Note: the PDK is modified. The flow below ran on ASAP7 with modified .lib files, in which the cells' delays, pin capacitances and power were randomly rescaled. The results are therefore not those of the original ASAP7. The other PDK files (.lef, .gds, wire RC) are unchanged.

--- config.mk ---
export PLATFORM = asap7
export DESIGN_NAME = clk_mux_cfg_seq
export DESIGN_NICKNAME = d
export VERILOG_FILES = /design/src/rtl/clk_mux_cfg_pkg.sv /design/src/rtl/clk_mux_cfg_timer.sv /design/src/rtl/clk_mux_cfg_seq.sv
export SDC_FILE = /design/constraint.sdc
export NUM_CORES = 1
export LEC_CHECK = 0
export CAP_MARGIN = 5
export CORE_MARGIN = 1
export CORE_UTILIZATION = 50
export CORNER = TC
export CTS_CLUSTER_DIAMETER = 25
export DETAILED_ROUTE_END_ITERATION = 8
export DONT_BUFFER_PORTS = 1
export PLACE_DENSITY = 0.66
export SLEW_MARGIN = 20
export SYNTH_ARGS = -nofsm -noshare
export SYNTH_HDL_FRONTEND = slang
export SYNTH_SLANG_ARGS = --single-unit
export TC_NLDM_LIB_FILES = /design/modified/asap7sc7p5t_AO_RVT_TT_nldm_211120.lib /design/modified/asap7sc7p5t_INVBUF_RVT_TT_nldm_220122.lib /design/modified/asap7sc7p5t_OA_RVT_TT_nldm_211120.lib /design/modified/asap7sc7p5t_SIMPLE_RVT_TT_nldm_211120.lib /design/modified/asap7sc7p5t_SEQ_RVT_TT_nldm_220123.lib
--- constraint.sdc ---
# times in ps, capacitances in fF
create_clock -name clk -period 190 [get_ports clk]
set_input_delay 28.5 -clock clk [delete_from_list [all_inputs] [get_ports clk]]
set_output_delay 28.5 -clock clk [all_outputs]
set_load 1 [all_outputs]
--- src/rtl/clk_mux_cfg_pkg.sv ---
// Shared types and helpers for the global clock-mux CRAM programming sequencer.
package clk_mux_cfg_pkg;

    typedef enum logic [2:0] {
        IDLE,
        CLR,
        SETUP,
        WL,
        HOLD,
        DONE
    } state_t;

    localparam int CRAM_ROWS = 2;
    localparam int BANK_BITS = 4;
    localparam int CFG_W     = 8;
    localparam int ROW_W     = $clog2(CRAM_ROWS);
    localparam int BL_W      = 2 * (BANK_BITS / CRAM_ROWS);

    // Bitline pattern for one CRAM row: low pair feeds the left bank, high pair the right.
    function automatic logic [BL_W-1:0] bl_map(input logic [ROW_W-1:0] row,
                                               input logic [CFG_W-1:0] data);
        logic [BL_W-1:0] bl;
        bl[1:0] = data[2*int'(row) +: 2];
        bl[3:2] = data[BANK_BITS + 2*int'(row) +: 2];
        return bl;
    endfunction

endpackage

--- src/rtl/clk_mux_cfg_timer.sv ---
// Loadable down-counter with a zero flag; it parks at zero instead of wrapping.
module clk_mux_cfg_timer #(
    parameter int W = 3
) (
    input  logic         clk,
    input  logic         reset,
    input  logic         load,
    input  logic [W-1:0] load_val,
    output logic         zero
);

    logic [W-1:0] count_reg;

    always_ff @(posedge clk or posedge reset) begin
        if (reset) begin
            count_reg <= '0;
        end else if (load) begin
            count_reg <= load_val;
        end else if (count_reg != '0) begin
            count_reg <= count_reg - 1'b1;
        end
    end

    assign zero = (count_reg == '0);

endmodule

--- src/rtl/clk_mux_cfg_seq.sv ---
// Programming sequencer for the 4-net global clock-mux CRAM banks: clear both banks,
// then write them row by row through bitlines, pass gates and wordline pulses.
import clk_mux_cfg_pkg::*;

module clk_mux_cfg_seq #(
    parameter int RST_CYC   = 4,
    parameter int SETUP_CYC = 2,
    parameter int WL_CYC    = 4,
    parameter int HOLD_CYC  = 2
) (
    input  logic             clk,
    input  logic             reset,
    input  logic             cfg_valid,
    input  logic [CFG_W-1:0] cfg_data,
    output logic             cfg_ready,
    input  logic             pwr_dn,
    output logic             busy,
    output logic             done,
    output logic             prog,
    output logic [BL_W-1:0]  bl_out,
    output logic             bl_oe,
    output logic [1:0]       wl_l,
    output logic [1:0]       wl_r,
    output logic [1:0]       pgate_l,
    output logic [1:0]       pgate_r,
    output logic [1:0]       reset_l,
    output logic [1:0]       reset_r,
    output logic [1:0]       vdd_cntl_l,
    output logic [1:0]       vdd_cntl_r
);

    localparam int MAX_RS  = (RST_CYC > SETUP_CYC) ? RST_CYC : SETUP_CYC;
    localparam int MAX_WH  = (WL_CYC > HOLD_CYC) ? WL_CYC : HOLD_CYC;
    localparam int MAX_CYC = (MAX_RS > MAX_WH) ? MAX_RS : MAX_WH;
    localparam int TMR_W   = $clog2(MAX_CYC) + 1;

    state_t             state_reg, state_next;
    logic [ROW_W-1:0]   row_reg, row_next;
    logic [CFG_W-1:0]   data_reg;
    logic               timer_load;
    logic [TMR_W-1:0]   timer_val;
    logic               timer_zero;
    logic               accept;
    logic               in_row_next;
    logic [CRAM_ROWS-1:0] pgate_next, wl_next;

    logic               busy_reg, done_reg, prog_reg, bl_oe_reg;
    logic [BL_W-1:0]    bl_out_reg;
    logic [1:0]         wl_reg, pgate_reg, clr_reg, vdd_reg;

    assign cfg_ready = (state_reg == IDLE) && !pwr_dn;
    assign accept    = cfg_valid && cfg_ready;

    clk_mux_cfg_timer #(
        .W(TMR_W)
    ) u_timer (
        .clk      (clk),
        .reset    (reset),
        .load     (timer_load),
        .load_val (timer_val),
        .zero     (timer_zero)
    );

    // Next state and timer reload; each state entry reloads the timer with its length minus one.
    always_comb begin
        state_next = state_reg;
        row_next   = row_reg;
        timer_load = 1'b0;
        timer_val  = '0;
        case (state_reg)
            IDLE: begin
                if (accept) begin
                    state_next = CLR;
                    row_next   = '0;
                    timer_load = 1'b1;
                    timer_val  = TMR_W'(RST_CYC - 1);
                end
            end
            CLR: begin
                if (timer_zero) begin
                    state_next = SETUP;
                    row_next   = '0;
                    timer_load = 1'b1;
                    timer_val  = TMR_W'(SETUP_CYC - 1);
                end
            end
            SETUP: begin
                if (timer_zero) begin
                    state_next = WL;
                    timer_load = 1'b1;
                    timer_val  = TMR_W'(WL_CYC - 1);
                end
            end
            WL: begin
                if (timer_zero) begin
                    state_next = HOLD;
                    timer_load = 1'b1;
                    timer_val  = TMR_W'(HOLD_CYC - 1);
                end
            end
            HOLD: begin
                if (timer_zero) begin
                    timer_load = 1'b1;
                    if (row_reg == ROW_W'(CRAM_ROWS - 1)) begin
                        state_next = DONE;
                        timer_val  = '0;
                    end else begin
                        state_next = SETUP;
                        row_next   = row_reg + 1'b1;
                        timer_val  = TMR_W'(SETUP_CYC - 1);
                    end
                end
            end
            DONE: begin
                state_next = IDLE;
                timer_load = 1'b1;
                timer_val  = '0;
            end
            default: begin
                state_next = IDLE;
            end
        endcase
    end

    assign in_row_next = (state_next == SETUP) || (state_next == WL) || (state_next == HOLD);

    genvar gi;
    generate
        for (gi = 0; gi < CRAM_ROWS; gi++) begin : g_row
            assign pgate_next[gi] = in_row_next && (row_next == ROW_W'(gi));
            assign wl_next[gi]    = (state_next == WL) && (row_next == ROW_W'(gi));
        end
    endgenerate

    // Outputs are decoded from the next state so they line up with the state register.
    always_ff @(posedge clk or posedge reset) begin
        if (reset) begin
            state_reg  <= IDLE;
            row_reg    <= '0;
            data_reg   <= '0;
            busy_reg   <= 1'b0;
            done_reg   <= 1'b0;
            prog_reg   <= 1'b0;
            bl_oe_reg  <= 1'b0;
            bl_out_reg <= '0;
            wl_reg     <= '0;
            pgate_reg  <= '0;
            clr_reg    <= '0;
            vdd_reg    <= '0;
        end else begin
            state_reg  <= state_next;
            row_reg    <= row_next;
            if (accept) begin
                data_reg <= cfg_data;
            end
            busy_reg   <= (state_next != IDLE);
            prog_reg   <= (state_next != IDLE);
            done_reg   <= (state_next == DONE);
            bl_oe_reg  <= in_row_next;
            bl_out_reg <= in_row_next ? bl_map(row_next, data_reg) : '0;
            wl_reg     <= wl_next;
            pgate_reg  <= pgate_next;
            clr_reg    <= (state_next == CLR) ? 2'b11 : 2'b00;
            vdd_reg    <= ((state_reg == IDLE) && pwr_dn) ? 2'b11 : 2'b00;
        end
    end

    assign busy       = busy_reg;
    assign done       = done_reg;
    assign prog       = prog_reg;
    assign bl_oe      = bl_oe_reg;
    assign bl_out     = bl_out_reg;
    assign wl_l       = wl_reg;
    assign wl_r       = wl_reg;
    assign pgate_l    = pgate_reg;
    assign pgate_r    = pgate_reg;
    assign reset_l    = clr_reg;
    assign reset_r    = clr_reg;
    assign vdd_cntl_l = vdd_reg;
    assign vdd_cntl_r = vdd_reg;

endmodule

--- asap7_excerpts/config.mk ---
# From asap7/config.mk (excerpt)
# The design's config.mk overrides what is set with ?=.
export DONT_USE_CELLS          = *x1p*_ASAP7* *xp*_ASAP7*
export DONT_USE_CELLS          += SDF* ICG*
export IO_PLACER_H             ?= M4
export IO_PLACER_V             ?= M5
export MIN_ROUTING_LAYER       ?= M2
export MIN_CLK_ROUTING_LAYER   ?= M4
export MAX_ROUTING_LAYER       ?= M7
--- asap7_excerpts/tech.lef ---
# From asap7/lef/asap7_tech_1x_201209.lef (excerpt)
LAYER M1
  TYPE ROUTING ;
  DIRECTION VERTICAL ;
  PITCH 0.036 ;
  WIDTH 0.018 ;
END M1
LAYER M2
  TYPE ROUTING ;
  DIRECTION HORIZONTAL ;
  WIDTH 0.018 ;
  PITCH 0.045 0.036 ;
END M2
LAYER M3
  TYPE ROUTING ;
  DIRECTION VERTICAL ;
  PITCH 0.036 ;
  WIDTH 0.018 ;
END M3
LAYER M4
  TYPE ROUTING ;
  DIRECTION HORIZONTAL ;
  PITCH 0.048 ;
  WIDTH 0.024 ;
END M4
LAYER M5
  TYPE ROUTING ;
  DIRECTION VERTICAL ;
  PITCH 0.048 ;
  WIDTH 0.024 ;
END M5
LAYER M6
  TYPE ROUTING ;
  DIRECTION HORIZONTAL ;
  PITCH 0.064 ;
  WIDTH 0.032 ;
END M6
LAYER M7
  TYPE ROUTING ;
  DIRECTION VERTICAL ;
  PITCH 0.064 ;
  WIDTH 0.032 ;
  TYPE ROUTING ;
  DIRECTION VERTICAL ;
END M7
# From asap7/lef/asap7sc7p5t_28_R_1x_220121a.lef (excerpt)
SITE asap7sc7p5t
  CLASS CORE ;
  SIZE 0.054 BY 0.270 ;
END asap7sc7p5t
--- asap7_excerpts/setRC.tcl ---
# From asap7/setRC.tcl (excerpt)
# Resistance in kohm and capacitance in fF, per um of wire. Final timing uses extracted values instead.
set_layer_rc -layer M2 -resistance 4.62311E-02 -capacitance 1.84542E-01
set_layer_rc -layer M3 -resistance 3.63251E-02 -capacitance 1.53955E-01
set_layer_rc -layer M4 -resistance 2.03083E-02 -capacitance 1.89434E-01
set_layer_rc -layer M5 -resistance 1.93005E-02 -capacitance 1.71593E-01
set_layer_rc -layer M6 -resistance 1.18619E-02 -capacitance 1.76146E-01
set_layer_rc -layer M7 -resistance 1.25311E-02 -capacitance 1.47030E-01
set_wire_rc -signal -resistance 3.23151E-02 -capacitance 1.73323E-01
set_wire_rc -clock -resistance 5.13971E-02 -capacitance 1.44549E-01
--- asap7_excerpts/modified/cells.lib ---
/* modified .lib (not the original values) */
/* An excerpt, not the whole library; the values are the modified ones that the flow read. It holds,
   for a selection of cell families, the type with the most total area after synthesis of run 1. It
   also covers part of the worst setup path after synthesis of run 1. Delay tables are given for
   some arcs of that path, cut to the rows and columns near its slews and loads. The other tables
   are samples, cut to their first index points. All files have the units and conditions of the
   first. Other cells, attributes and tables are omitted. */
/* /design/modified/asap7sc7p5t_AO_RVT_TT_nldm_211120.lib (modified) */
library (asap7sc7p5t_AO_RVT_TT_nldm_211120) {
  delay_model : table_lookup;
  capacitive_load_unit (1,ff);
  leakage_power_unit : "1pW";
  time_unit : "1ps";
  voltage_unit : "1V";
  nom_voltage : 0.7;
  lu_table_template (delay_template_7x7_x1) {
    variable_1 : input_net_transition;
    variable_2 : total_output_net_capacitance;
  }
  cell (AO21x1_ASAP7_75t_R) {
    area : 0.08748;
    leakage_power () {
      value : 52.1732;
    }
    pin (Y) {
      direction : output;
      function : "(A1 * A2) + (B)";
      max_capacitance : 46.08;
      timing () {
        related_pin : "A1";
        timing_sense : positive_unate;
        timing_type : combinational;
        cell_rise (delay_template_7x7_x1) {
          index_1 ("5, 10");
          index_2 ("0.72, 1.44, 2.88");
          values ( \
            "11.6117, 13.8907, 18.032", \
            "12.3832, 14.6612, 18.7987" \
          );
        }
      }
    }
    pin (A1) {
      direction : input;
      capacitance : 0.522663;
    }
    pin (A2) {
      direction : input;
      capacitance : 0.535819;
    }
    pin (B) {
      direction : input;
      capacitance : 0.536493;
    }
  }
}
/* /design/modified/asap7sc7p5t_INVBUF_RVT_TT_nldm_220122.lib (modified) */
library (asap7sc7p5t_INVBUF_RVT_TT_nldm_211120) {
  lu_table_template (delay_template_7x7_x1) {
    variable_1 : input_net_transition;
    variable_2 : total_output_net_capacitance;
  }
  power_lut_template (power_template_7x7_x1) {
    variable_1 : input_transition_time;
    variable_2 : total_output_net_capacitance;
  }
  cell (BUFx2_ASAP7_75t_R) {
    area : 0.0729;
    leakage_power () {
      value : 68.213;
    }
    pin (Y) {
      direction : output;
      function : "A";
      max_capacitance : 92.16;
      internal_power () {
        related_pin : "A";
        rise_power (power_template_7x7_x1) {
          index_1 ("5, 10, 20");
          index_2 ("1.44, 2.88, 5.76");
          values ( \
            "0.119917, 0.125652, 0.13083", \
            "0.117402, 0.122661, 0.128525", \
            "0.112167, 0.115524, 0.119289" \
          );
        }
      }
    }
    pin (A) {
      direction : input;
      capacitance : 0.582364;
    }
  }
  cell (BUFx3_ASAP7_75t_R) {
    area : 0.08748;
    pin (Y) {
      direction : output;
      function : "A";
      max_capacitance : 92.16;
      timing () {
        related_pin : "A";
        timing_sense : positive_unate;
        timing_type : combinational;
        cell_rise (delay_template_7x7_x1) {
          index_1 ("5, 10, 20, 40");
          index_2 ("1.44, 2.88");
          values ( \
            "9.04818, 10.4684", \
            "10.0937, 11.5068", \
            "12.0356, 13.4347", \
            "15.12, 16.5607" \
          );
        }
      }
    }
    pin (A) {
      direction : input;
      capacitance : 0.686253;
    }
  }
  cell (BUFx6f_ASAP7_75t_R) {
    area : 0.1458;
    pin (Y) {
      direction : output;
      function : "A";
      max_capacitance : 184.32;
      timing () {
        related_pin : "A";
        timing_sense : positive_unate;
        timing_type : combinational;
        cell_rise (delay_template_7x7_x1) {
          index_1 ("5, 10, 20");
          index_2 ("2.88, 5.76");
          values ( \
            "8.66645, 10.0951", \
            "9.68774, 11.1135", \
            "11.638, 13.058" \
          );
        }
      }
    }
    pin (A) {
      direction : input;
      capacitance : 1.31113;
    }
  }
  cell (INVx1_ASAP7_75t_R) {
    area : 0.04374;
    leakage_power () {
      value : 29.1605;
    }
    pin (Y) {
      direction : output;
      function : "!A";
      max_capacitance : 46.08;
      timing () {
        related_pin : "A";
        timing_sense : negative_unate;
        timing_type : combinational;
        cell_rise (delay_template_7x7_x1) {
          index_1 ("5, 10");
          index_2 ("0.72, 1.44");
          values ( \
            "7.73601, 11.0222", \
            "9.74328, 13.0098" \
          );
        }
      }
    }
    pin (A) {
      direction : input;
      capacitance : 0.471145;
    }
  }
}
/* /design/modified/asap7sc7p5t_OA_RVT_TT_nldm_211120.lib (modified) */
library (asap7sc7p5t_OA_RVT_TT_nldm_211120) {
  lu_table_template (delay_template_7x7_x1) {
    variable_1 : input_net_transition;
    variable_2 : total_output_net_capacitance;
  }
  power_lut_template (power_template_7x7_x1) {
    variable_1 : input_transition_time;
    variable_2 : total_output_net_capacitance;
  }
  cell (OA21x2_ASAP7_75t_R) {
    area : 0.10206;
    leakage_power () {
      value : 76.4635;
    }
    pin (Y) {
      direction : output;
      function : "(A1 * B) + (A2 * B)";
      max_capacitance : 92.16;
      timing () {
        related_pin : "A1";
        timing_sense : positive_unate;
        timing_type : combinational;
        cell_rise (delay_template_7x7_x1) {
          index_1 ("5, 10, 20");
          index_2 ("1.44, 2.88, 5.76");
          values ( \
            "13.252, 15.569, 19.5905", \
            "14.2075, 16.5229, 20.5395", \
            "16.2873, 18.5675, 22.5912" \
          );
        }
      }
      internal_power () {
        related_pin : "B";
        when : "(!A1 * A2)";
        rise_power (power_template_7x7_x1) {
          index_1 ("5, 10");
          index_2 ("1.44, 2.88");
          values ( \
            "0.183646, 0.192521", \
            "0.179731, 0.188338" \
          );
        }
      }
    }
    pin (A1) {
      direction : input;
      capacitance : 0.565778;
    }
    pin (A2) {
      direction : input;
      capacitance : 0.596589;
    }
    pin (B) {
      direction : input;
      capacitance : 0.584107;
    }
  }
}
/* /design/modified/asap7sc7p5t_SIMPLE_RVT_TT_nldm_211120.lib (modified) */
library (asap7sc7p5t_SIMPLE_RVT_TT_nldm_211120) {
  lu_table_template (delay_template_7x7_x1) {
    variable_1 : input_net_transition;
    variable_2 : total_output_net_capacitance;
  }
  cell (AND3x2_ASAP7_75t_R) {
    area : 0.10206;
    pin (Y) {
      direction : output;
      function : "(A * B * C)";
      max_capacitance : 92.16;
      timing () {
        related_pin : "B";
        timing_sense : positive_unate;
        timing_type : combinational;
        cell_rise (delay_template_7x7_x1) {
          index_1 ("5, 10");
          index_2 ("1.44, 2.88, 5.76");
          values ( \
            "24.5555, 28.2711, 34.4487", \
            "25.5724, 29.2956, 35.4746" \
          );
        }
      }
    }
    pin (A) {
      direction : input;
      capacitance : 0.454653;
    }
    pin (B) {
      direction : input;
      capacitance : 0.42412;
    }
    pin (C) {
      direction : input;
      capacitance : 0.449768;
    }
  }
  cell (AND4x1_ASAP7_75t_R) {
    area : 0.10206;
    pin (Y) {
      direction : output;
      function : "(A * B * C * D)";
      max_capacitance : 46.08;
      timing () {
        related_pin : "D";
        timing_sense : positive_unate;
        timing_type : combinational;
        cell_rise (delay_template_7x7_x1) {
          index_1 ("5, 10, 20");
          index_2 ("0.72, 1.44");
          values ( \
            "26.038, 29.6991", \
            "26.8373, 30.4981", \
            "28.2088, 31.8636" \
          );
        }
      }
    }
    pin (A) {
      direction : input;
      capacitance : 0.457857;
    }
    pin (B) {
      direction : input;
      capacitance : 0.425441;
    }
    pin (C) {
      direction : input;
      capacitance : 0.422964;
    }
    pin (D) {
      direction : input;
      capacitance : 0.43719;
    }
  }
  cell (AND4x2_ASAP7_75t_R) {
    area : 0.11664;
    leakage_power () {
      value : 97.5598;
    }
    pin (Y) {
      direction : output;
      function : "(A * B * C * D)";
      max_capacitance : 92.16;
    }
    pin (A) {
      direction : input;
      capacitance : 0.457459;
    }
    pin (B) {
      direction : input;
      capacitance : 0.424389;
    }
    pin (C) {
      direction : input;
      capacitance : 0.422486;
    }
    pin (D) {
      direction : input;
      capacitance : 0.435678;
    }
  }
  cell (NAND2x1_ASAP7_75t_R) {
    area : 0.08748;
    leakage_power () {
      value : 72.076;
    }
    pin (Y) {
      direction : output;
      function : "(!A) + (!B)";
      max_capacitance : 46.08;
      timing () {
        related_pin : "A";
        timing_sense : negative_unate;
        timing_type : combinational;
        cell_rise (delay_template_7x7_x1) {
          index_1 ("5, 10, 20");
          index_2 ("0.72, 1.44");
          values ( \
            "9.02808, 11.6069", \
            "10.5205, 13.184", \
            "13.7031, 16.3164" \
          );
        }
      }
    }
    pin (A) {
      direction : input;
      capacitance : 0.871361;
    }
    pin (B) {
      direction : input;
      capacitance : 0.871491;
    }
  }
  cell (NOR2x1_ASAP7_75t_R) {
    area : 0.08748;
    leakage_power () {
      value : 54.9821;
    }
    pin (Y) {
      direction : output;
      function : "(!A * !B)";
      max_capacitance : 46.08;
      timing () {
        related_pin : "A";
        timing_sense : negative_unate;
        timing_type : combinational;
        cell_rise (delay_template_7x7_x1) {
          index_1 ("5, 10");
          index_2 ("0.72, 1.44, 2.88");
          values ( \
            "6.45732, 8.40936, 12.2549", \
            "7.50346, 9.4709, 13.3364" \
          );
        }
      }
    }
    pin (A) {
      direction : input;
      capacitance : 1.15156;
    }
    pin (B) {
      direction : input;
      capacitance : 1.16976;
    }
  }
  cell (OR2x2_ASAP7_75t_R) {
    area : 0.08748;
    leakage_power () {
      value : 82.6023;
    }
    pin (Y) {
      direction : output;
      function : "(A) + (B)";
      max_capacitance : 92.16;
    }
    pin (A) {
      direction : input;
      capacitance : 0.445911;
    }
    pin (B) {
      direction : input;
      capacitance : 0.458272;
    }
  }
  cell (OR3x2_ASAP7_75t_R) {
    area : 0.10206;
    pin (Y) {
      direction : output;
      function : "(A) + (B) + (C)";
      max_capacitance : 92.16;
      timing () {
        related_pin : "B";
        timing_sense : positive_unate;
        timing_type : combinational;
        cell_rise (delay_template_7x7_x1) {
          index_1 ("5, 10");
          index_2 ("1.44, 2.88, 5.76");
          values ( \
            "11.2933, 13.6157, 17.8757", \
            "12.5147, 14.8227, 19.0671" \
          );
        }
      }
    }
    pin (A) {
      direction : input;
      capacitance : 0.520485;
    }
    pin (B) {
      direction : input;
      capacitance : 0.484979;
    }
    pin (C) {
      direction : input;
      capacitance : 0.510814;
    }
  }
  cell (TIEHIx1_ASAP7_75t_R) {
    area : 0.04374;
    leakage_power () {
      value : 0.569941;
    }
    pin (H) {
      direction : output;
      function : "1";
    }
  }
}
/* /design/modified/asap7sc7p5t_SEQ_RVT_TT_nldm_220123.lib (modified) */
library (asap7sc7p5t_SEQ_RVT_TT_nldm_220123) {
  lu_table_template (delay_template_7x7) {
    variable_1 : input_net_transition;
    variable_2 : total_output_net_capacitance;
  }
  power_lut_template (passive_power_template_7x1) {
    variable_1 : input_transition_time;
  }
  cell (DFFASRHQNx1_ASAP7_75t_R) {
    area : 0.37908;
    leakage_power () {
      value : 193.332;
    }
    pin (QN) {
      direction : output;
      function : "IQN";
      max_capacitance : 46.08;
      timing () {
        related_pin : "CLK";
        timing_sense : non_unate;
        timing_type : rising_edge;
        cell_rise (delay_template_7x7) {
          index_1 ("5, 10, 20");
          index_2 ("2.88, 5.76");
          values ( \
            "48.1012, 58.5404", \
            "49.3805, 59.8204", \
            "51.8695, 62.3058" \
          );
        }
      }
    }
    pin (CLK) {
      direction : input;
      capacitance : 0.444383;
      internal_power () {
        when : "(!D * !RESETN * !SETN * !QN)";
        rise_power (passive_power_template_7x1) {
          index_1 ("5, 10");
          values ( \
            "0.250993, 0.248262" \
          );
        }
      }
    }
    pin (D) {
      direction : input;
      capacitance : 0.539212;
    }
    pin (RESETN) {
      direction : input;
      capacitance : 0.710198;
    }
    pin (SETN) {
      direction : input;
      capacitance : 1.03627;
    }
    ff (IQN,IQNN) {
      clear : "!SETN";
      clocked_on : "CLK";
      next_state : "!D";
      preset : "!RESETN";
    }
  }
}
The following results are with the modified .lib, not the original.
**Cells and area after synthesis of run 1, for the excerpt's cell types**

Instances and area:

| cell type | number | area of all instances (µm²) |
|---|---|---|
| DFFASRHQNx1 | 28 | 10.614 |
| BUFx2 | 18 | 1.312 |
| OA21x2 | 12 | 1.225 |
| NAND2x1 | 13 | 1.137 |
| INVx1 | 23 | 1.006 |
| AND4x2 | 4 | 0.467 |
| NOR2x1 | 4 | 0.350 |
| OR2x2 | 4 | 0.350 |
| BUFx6f | 2 | 0.292 |
| AO21x1 | 3 | 0.262 |
| AND3x2 | 2 | 0.204 |
| AND4x1 | 2 | 0.204 |
| BUFx3 | 2 | 0.175 |
| OR3x2 | 1 | 0.102 |
| TIEHIx1 | 1 | 0.044 |
| other types (13) | 31 | 3.208 |
| total | 150 | 20.951 |

**Cell delays on the worst setup path before layout of run 1**

Ideal clock, no wire load.

- Kind: register -> register
- Launch clock arrival: 0.0 ps

Arcs:

| cell type | arc | edge in and out | input transition (ps) | fanout | output load (fF) | arc delay (ps) | output arrival (ps) |
|---|---|---|---|---|---|---|---|
| DFFASRHQNx1 | CLK->QN | rise->rise | 0.0 | 7 | 4.19 | 51.6 | 51.6 |
| AND4x2 | B->Y | rise->rise | 37.1 | 4 | 2.47 | 39.6 | 91.2 |
| AND4x1 | D->Y | rise->rise | 19.1 | 1 | 0.69 | 27.9 | 119.1 |
| BUFx3 | A->Y | rise->rise | 12.7 | 2 | 1.01 | 10.2 | 129.3 |
| OR3x2 | B->Y | rise->rise | 4.6 | 1 | 1.31 | 11.0 | 140.3 |
| BUFx6f | A->Y | rise->rise | 7.5 | 3 | 1.39 | 8.4 | 148.7 |
| AND3x2 | B->Y | rise->rise | 3.8 | 1 | 0.54 | 22.0 | 170.7 |

- Arrival: 170.7 ps
- Data required time: 176.0 ps
- Slack: 5.3 ps

The following results are with the modified .lib, not the original.
==> impl_metrics.yaml, run 1 <==
job:
  cap_violations: 0
global_route:
  grt_usage_pct: 5.71
  grt_pass1_vias: 1165
  grt_max_degree: 29
  grt_overflow: 0
  grt_pass1_wl_um: 516
clock_network:
  root_buffer: "BUFx2"
  htreeDepth: 1
  path_clk_slew_ps: 28
  clk_latency_ps: 30
  cts_buffers: 3
  cts_tree: "done"
  cts_buffer_depth: 2
  cts_sinks: 28
timing:
  slew_violations: 0
  finalSetupViolCount: 0
  post-route-period-util_pct: 97.3
  skew_ps: 3.70
  setup_tns_ps: 0
  fin_hold_ws_ps: 1.71
  finalHoldViolCount: 0
  min_period_ps: 185
  rsz0062_at_grt: "no"
  worst_pin_slew_ps: 48.3
  slew_headroom_pct: 84.9
  timing.final.ws_setup_ps: 5.11
  fmax_mhz: 5410
placement:
  numPortBuffers: 0
  dpl_worst_slack_ps: 8.83
  hpwl_um: 238
  place_inst: 213
  place_congestion: 0.498
critical_path:
  critPathMaxFanout: 8
  r2r_end: "bl_out[1]"
  cp_num_cells: 6
  cp_top_family: "simple AND/OR/NAND/NOR gates"
  critPathArrivalTime_ps: 203
  crit_slowest_cell: "DFFASRHQNx1"
  path_cells: "AND4x2 > NOR2x1 > OR4x1 > BUFx3 > NAND2x1 > OA211x2"
  reg2reg_from: "state_reg[1]"
  critPathKind: "reg -> reg"
  crit_path_max_incr_delay_ps: 46
  crit_buf_inv: 1
  reg2regPathDepth: 6
  r2r_setup_slack_ps: 5
  cp-start-kind: "flop"
  critPathRequiredTime_ps: 208
  end_kind: "flop"
die:
  die-area_um2: 71.8
  start_util_pct: 52.5
  die_w_um: 8.47
  core.rowCount: 23
  dieHeight_um: 8.47
  io_pins: 37
  core_um2: 39.9
layout:
  nets: 195
  n_fill_cell: 213
  largest_register_ffs: 8
  seqCellArea_um2: 10.6
  drive_gt1_share_pct: 36.8
  final_cell_count_no_fill: 228
  diodes: 0
  area.growth.synth_to_final_pct: 13.9
  multiInputGateArea_um2: 7.26
  fin_util_pct: 59.8
pwr:
  p_leak_nw: 9.02
  power.density_nw_per_um2: 30300
  peakVddDrop_uv: 8390
routing:
  wire_per_inst_um: 1.40
  num_vias: 1306
  drcViolationCount: 0
  drt_iter0_drc: 16
  ant_nets: 0
  routed_wl_um: 319
  firstDrtPassIters: 2
  vias_per_cell: 5.73
hold_path:
  hold_path.class: "in -> async"
yosys:
  async_flop_share_pct: 100
  yosysSeqAreaShare_pct: 50.7
  synth-seq-cells: 28
  avgSynthCellArea_um2: 0.140
  synth_largest_area_cell: "DFFASRHQNx1"
  yosysMostFrequentCell: "DFFASRHQNx1"
  synth_common_cells: "DFFASRHQNx1 (28), INVx1 (23), BUFx2 (18)"
  synth_ff_type: "DFFASRHQNx1"
  ys_types: 28
  synth_top_area_share_pct: 50.7
  synth_area_um2: 21.0
  yosys_warnings: 1
  syn_inst: 150
  synth.area.top_cells: "DFFASRHQNx1 (51%), BUFx2 (6.3%), OA21x2 (5.8%)"
status:
  status: "finished, final reports clean"
## metal layers
layer / vias up / global-route usage (%) / wire [um]
M7: - / 0 / 0
M6: 0 / 0 / 0
M5: 0 / 1.94 / 13
M4: 27 / 1.67 / 33
M3: 76 / 11.7 / 155
M2: 697 / 12.6 / 117
M1: 506 / - / -
## per-stage QoR
step / total power, mW / cell area, um^2
3_5_place_dp: 0.657 / 22.7
3_3_place_gp: 0.652 / 22.7
2_1_floorplan: 0.647 / 22.1
6_report: 0.724 / 23.9
5_1_grt: 0.752 / 23.9
4_1_cts: 0.723 / 23.7
## worst max-delay path by stage
stage,from,end
2_1_floorplan,u_timer.count_reg[0],wl_l[0]
3_3_place_gp,state_reg[2],pgate_l[0]
3_5_place_dp,state_reg[2],pgate_l[1]
4_1_cts,state_reg[2],pgate_l[1]
5_1_grt,state_reg[0],bl_out[1]
6_report,state_reg[1],bl_out[1]
## worst register-to-register path, stage by stage, from the launching register on
cell and delay [ps]:
DFFASRHQNx1 46, AND4x2 39, NOR2x1 8, OR4x1 35
BUFx3 18, NAND2x1 9, OA211x2 17
## power breakdown
part / total (mW) / leakage, nW / internal, mW / switching [mW]
combinational: 0.394 / 5.71 / 0.213 / 0.181
sequential: 0.264 / 3.15 / 0.237 / 0.0275
clock: 0.0659 / 0.161 / 0.0144 / 0.0514
total: 0.724 / 9.02 / 0.464 / 0.259
## timing repair
action,CTS,global route
gates resized for setup,0,0
hold buffers,9,0
hold endpoints to repair,9,0
setup endpoints to repair,0,6
setup buffers,0,2
## cell families (layout without fill, tap and decap cells)
logic type             count (synthesis)  count (layout)  share of synthesized area, %
AO/OA/AOI/OAI                         27              27                          13.9
buffers and inverters                 48              53                          14.5
flip-flops                            28              28                          50.7
other                                  1              28                         0.209
AND/OR/NAND/NOR                       46              46                          20.7
## layout make-up
cell class,instances,share of cell area [%]
tie cells,28,5.13
flip-flops and latches,28,44.5
clock inverters,1,0.367
well taps,46,5.62
inverters,25,4.77
multi-input cells,73,30.4
clock buffers,3,0.917
repair buffers,24,8.25
## placed cells by master (no fill, tap or decap)
master	instances
DFFASRHQNx1	28
TIEHIx1	28
INVx1	23
BUFx3	15
NAND2x1	13
OA21x2	12
BUFx2	12
OA211x2	9
AND2x2	5
AND3x1	5
AND4x2	4
OR2x2	4
NOR2x1	4
AO21x1	3
OR4x1	2
AND4x1	2
OR3x1	2
AND3x2	2
AND5x1	1
INVx2	1
NAND3x1	1
AOI21x1	1
AO32x1	1
OR3x2	1
AO221x1	1
INVx3	1
INVx4	1
No activity file was read; power rests on OpenSTA's default activity.
==> run 2: changes to the inputs <==
Settings changed: SYNTH_HIERARCHICAL from default to 1, SYNTH_MINIMUM_KEEP_SIZE from default to 0.
The following results are with the modified .lib, not the original.
==> run 2 against run 1 <==
The run now ends with negative hold slack unresolved. Die area is 6.0% higher. Synthesized cell count is 4.0% higher. Flip-flop and latch count stayed put. Final cell count is 1.8% higher. Register-to-register slack better by 4 ps. Final area is 5.4% higher. Maximum frequency is 2.3% higher. Critical path depth is 1 higher. Combinational power is 27% higher. Largest power group unchanged.
==> impl_metrics.yaml, run 2 <==
status:
  status: "complete, but fails checks"
  violations: "negative hold slack"
clock_network:
  htreeDepth: 1
  clk_latency_ps: 30
  cts_buffer_depth: 2
  path_clk_slew_ps: 27
  cts_sinks: 28
  cts_tree: "done"
  cts_buffers: 3
  cts_setup_buffers: 0
  root_buffer: "BUFx2"
routing:
  wl_m3_um: 171
  firstDrtPassIters: 2
  routed_wl_um: 334
  drcViolationCount: 0
  ant_nets: 0
  vias_per_cell: 5.71
  wire_per_inst_um: 1.44
  m4RoutedLength_um: 28
  drt_iter0_drc: 38
  drt-m2-wl_um: 122
  num_vias: 1325
critical_path:
  reg2reg_from: "u_timer/count_reg[0]"
  reg2regPathDepth: 7
  critPathMaxFanout: 8
  crit_path_max_incr_delay_ps: 51
  path_cells: "AND3x2 > AO21x1 > OA21x2 > OA22x2 > INVx3 > OA211x2 > AO21x2"
  critPathArrivalTime_ps: 210
  crit_slowest_cell: "DFFASRHQNx1"
  cp-start-kind: "flop"
  end_kind: "flop"
  r2r_setup_slack_ps: 9
  cp-startpoint: "u_timer/count_reg[0]"
  critPathKind: "reg -> reg"
  r2r_end: "u_timer/count_reg[0]"
  critPathRequiredTime_ps: 220
placement:
  dpl_worst_slack_ps: 4.39
  numPortBuffers: 0
  hpwl_um: 267
  place_inst: 217
  post_dp_cell_area_um2: 24.0
  place_congestion: 0.489
timing:
  min_period_ps: 181
  setup_tns_ps: 0
  finalSetupViolCount: 0
  fin_hold_ws_ps: -0.699
  finalHoldViolCount: 4
  skew_ps: 2.77
  worst_pin_slew_ps: 51.1
  rsz0062_at_grt: "no"
  post-route-period-util_pct: 95.1
  slew_violations: 0
  timing.final.ws_setup_ps: 9.22
  slew_headroom_pct: 84.0
  fmax_mhz: 5530
die:
  dieHeight_um: 8.73
  die_w_um: 8.73
  io_pins: 37
  die-area_um2: 76.1
  core.rowCount: 24
  core_um2: 43.4
  start_util_pct: 52.1
yosys:
  yosysMostFrequentCell: "DFFASRHQNx1"
  synth_largest_area_cell: "DFFASRHQNx1"
  avgSynthCellArea_um2: 0.145
  synth_ff_type: "DFFASRHQNx1"
  ys_types: 34
  synth-seq-cells: 28
  yosysSeqAreaShare_pct: 46.9
  synth.area.top_cells: "DFFASRHQNx1 (47%), BUFx2 (4.8%), INVx1 (4.3%)"
  synth_common_cells: "DFFASRHQNx1 (28), INVx1 (22), BUFx2 (15)"
  synth_top_area_share_pct: 46.9
  async_flop_share_pct: 100
  yosys_warnings: 33
  syn_inst: 156
  synth_area_um2: 22.6
global_route:
  grt_pass1_wl_um: 575
  grt_pass1_vias: 1296
  grt_overflow: 0
  grt_usage_pct: 5.83
  grt_max_degree: 26
layout:
  stdcell_area_um2: 25.2
  nets: 197
  fin_util_pct: 58.0
  drive_gt1_share_pct: 34.8
  area.growth.synth_to_final_pct: 11.2
  mostFrequentLayoutCells: "DFFASRHQNx1 (28), TIEHIx1 (28), INVx1 (22)"
  largest_register_ffs: 8
  final_cell_count_no_fill: 232
  n_fill_cell: 237
  diodes: 0
pwr:
  peakVddDrop_uv: 6010
  p_leak_nw: 8.99
  power.density_nw_per_um2: 34300
  finalPower_mw: 0.864
job:
  cap_violations: 0
hold_path:
  hold_path.class: "in -> async"
## run 2: cell types whose count changed after synthesis, sizes merged, moves of 2 or more
cell and change:
OAI21 +3, AOI221 +4, OR3 -2, OA211 -6, NAND2 -5, OA22 +2, INV +6, AO21 +6
AND2 +2, OA21 -6, AOI21 +3
## run 2: timing repair
action	in CTS	in global routing
endpoints found under the setup margin	0	3
hold buffers	11	0
resized for setup	0	1
endpoints found under the hold margin	12	0
## run 2: critical path, delay by kind of cell, from the launching register on
| kind | cells | cell delay, ps |
|---|---|---|
| simple gates | 1 | 37 |
| flops | 1 | 51 |
| compound gates | 5 | 83 |
| buf+inv | 1 | 8 |
## run 2: worst max-delay path by stage
| stage | to | slack, ps | cells after the start |
|---|---|---|---|
| floorplan | u_timer/count_reg[2] | 1 | 8 |
| global placement | u_timer/count_reg[0] | 10 | 7 |
| detailed placement | u_timer/count_reg[0] | 4 | 7 |
| CTS | pgate_l[0] | 4 | 5 |
| global route | bl_out[3] | 5 | 4 |
| finish | u_timer/count_reg[0] | 9 | 7 |
## run 2: cell type report
type                            count  area (um^2)  area share [%]
Sequential cell                    28         10.6            42.2
Multi-Input combinational cell     72         8.38            33.3
Timing Repair Buffer               20         1.65            6.55
Inverter                           31         1.53            6.09
Tap cell                           48         1.40            5.57
Tie cell                           29         1.27            5.04
Clock buffer                        3        0.219           0.870
Clock inverter                      1       0.0875           0.348
## run 2: cells by family (layout without fill, tap and decap cells)
family	count (synthesis)	after routing	synth area share (%)
flops	28	28	46.9
other cells	3	29	0.580
simple gates	39	39	19.1
xor+xnor	1	1	0.709
compound gates	32	32	17.2
buf+inv	53	55	15.5
## run 2: per-layer routing
metal  vias up  share of wire [%]  global-route usage (%)
M1         508                  -                       -
M2         716                 37                    12.5
M3          85                 51                    11.9
M4          16                8.4                    1.66
M5           0                3.6                    2.41
M6           0                  0                       0
M7           -                  0                       0
## run 2: report_power, final
| part | total [mW] | internal, mW | switching, mW |
|---|---|---|---|
| sequential | 0.300 | 0.260 | 0.0402 |
| combinational | 0.499 | 0.251 | 0.248 |
| clock | 0.0645 | 0.0144 | 0.0501 |
| total | 0.864 | 0.526 | 0.338 |
==> run 3: changes to the inputs <==
Settings changed: CORE_UTILIZATION 50 to 25, PLACE_DENSITY 0.66 to 0.39.
The following results are with the modified .lib, not the original.
==> run 3 against run 2 <==
The flow now finishes without violations. Critical path depth unchanged. Critical path type unchanged. Via count increased by 1.4%. Setup slack got worse by 0.79 ps. Register-to-register slack about the same. Clock power increased by 9.3%. Die area increased by 74%. Highest routed layer unchanged. Count of clock-buffer cells in the layout unchanged. Maximum frequency decreased by 0.44%.
==> impl_metrics.yaml, run 3 (synthesized netlist as in run 2, its figures left out) <==
routing:
  routed_wl_um: 390
  firstDrtPassIters: 2
  vias_per_cell: 5.27
  drcViolationCount: 0
  wire_per_inst_um: 1.53
  wl_m3_um: 196
  drt_iter0_drc: 22
  ant_nets: 0
  drt-m2-wl_um: 153
  num_vias: 1343
  m4RoutedLength_um: 21
timing:
  finalHoldViolCount: 0
  min_period_ps: 182
  timing.final.ws_setup_ps: 8.43
  rsz0062_at_grt: "no"
  fmax_mhz: 5510
  post-route-period-util_pct: 95.6
  slew_headroom_pct: 82.6
  skew_ps: 4.47
  fin_hold_ws_ps: 4.50
  slew_violations: 0
  finalSetupViolCount: 0
  worst_pin_slew_ps: 55.7
  setup_tns_ps: 0
placement:
  hpwl_um: 308
  post_dp_cell_area_um2: 24.7
  numPortBuffers: 0
  place_congestion: 0.548
  place_inst: 239
  dpl_worst_slack_ps: 4.70
layout:
  stdcell_area_um2: 25.9
  area.growth.synth_to_final_pct: 14.6
  final_cell_count_no_fill: 255
  fin_util_pct: 29.9
  mostFrequentLayoutCells: "DFFASRHQNx1 (28), TIEHIx1 (28), INVx1 (22)"
  largest_register_ffs: 8
  diodes: 0
  nets: 200
  drive_gt1_share_pct: 35.8
clock_network:
  cts_buffer_depth: 2
  path_clk_slew_ps: 31
  cts_setup_buffers: 0
  cts_sinks: 28
  htreeDepth: 1
  cts_buffers: 3
  clk_latency_ps: 32
  cts_tree: "done"
  root_buffer: "BUFx2"
die:
  dieHeight_um: 11.5
  start_util_pct: 26.1
  core_um2: 86.8
  die_w_um: 11.5
  die-area_um2: 132
  io_pins: 37
  core.rowCount: 34
hold_path:
  hold_path.class: "in -> reg"
critical_path:
  crit_buf_inv: 1
  crit_path_max_incr_delay_ps: 64
  path_cells: "NAND2x2 > AO21x1 > OA21x2 > OA22x2 > INVx3 > OA211x2 > AO21x2"
  cp-start-kind: "flop"
  critPathKind: "reg -> reg"
  cp_top_family: "compound AO/OA/AOI/OAI gates"
  critPathMaxFanout: 6
  critPathRequiredTime_ps: 223
  end_kind: "flop"
  critPathArrivalTime_ps: 215
  crit_slowest_cell: "DFFASRHQNx1"
global_route:
  grt_pass1_wl_um: 649
  grt_pass1_vias: 1397
  grt_overflow: 0
  grt_max_degree: 26
  grt_usage_pct: 3.78
job:
  cap_violations: 0
pwr:
  p_leak_nw: 9.10
  power.density_nw_per_um2: 33900
  peakVddDrop_uv: 4580
  finalPower_mw: 0.878
status:
  status: "finished, final reports clean"
run 3: cell type report:
cell class | count | area [um^2]
clock buffer | 3 | 0.219
tie | 29 | 1.27
timing repair buffer | 23 | 1.84
tap | 68 | 1.98
sequential | 28 | 10.6
clock inverter | 1 | 0.0875
inverter | 31 | 1.53
multi-input combinational | 72 | 8.38
fill | 436 | 60.8
run 3: metal layers:
layer,global-route usage (%),up-vias,part of all wire [%]
M7,0,-,0
M6,0,0,0
M5,1.58,0,4.9
M4,1.26,27,5.4
M3,7.93,65,50
M2,7.69,737,39
M1,-,514,-
run 3: power breakdown:
part	internal (mW)	switching (mW)
clock	0.0145	0.0560
combinational	0.252	0.255
sequential	0.260	0.0409
total	0.527	0.352
run 3: final timing paths:
kind	from	slack, ps	endpoint	depth (start not counted)
max	state_reg[0]	8	u_timer/count_reg[2]	7
min	pwr_dn	4	vdd_cntl_l[0]	2
max reg2reg	state_reg[0]	8	u_timer/count_reg[2]	7
min reg2reg	data_reg[1]	45	bl_out[1]	1
max in group asynchronous	reset	158	done	3
min in group asynchronous	reset	9	data_reg[7]	3
run 3: what timing repair did:
action,4_1_cts,5_1_grt
hold buffers,11,1
endpoints found under the hold margin,12,5
resized for setup,0,1
endpoints found under the setup margin,0,6
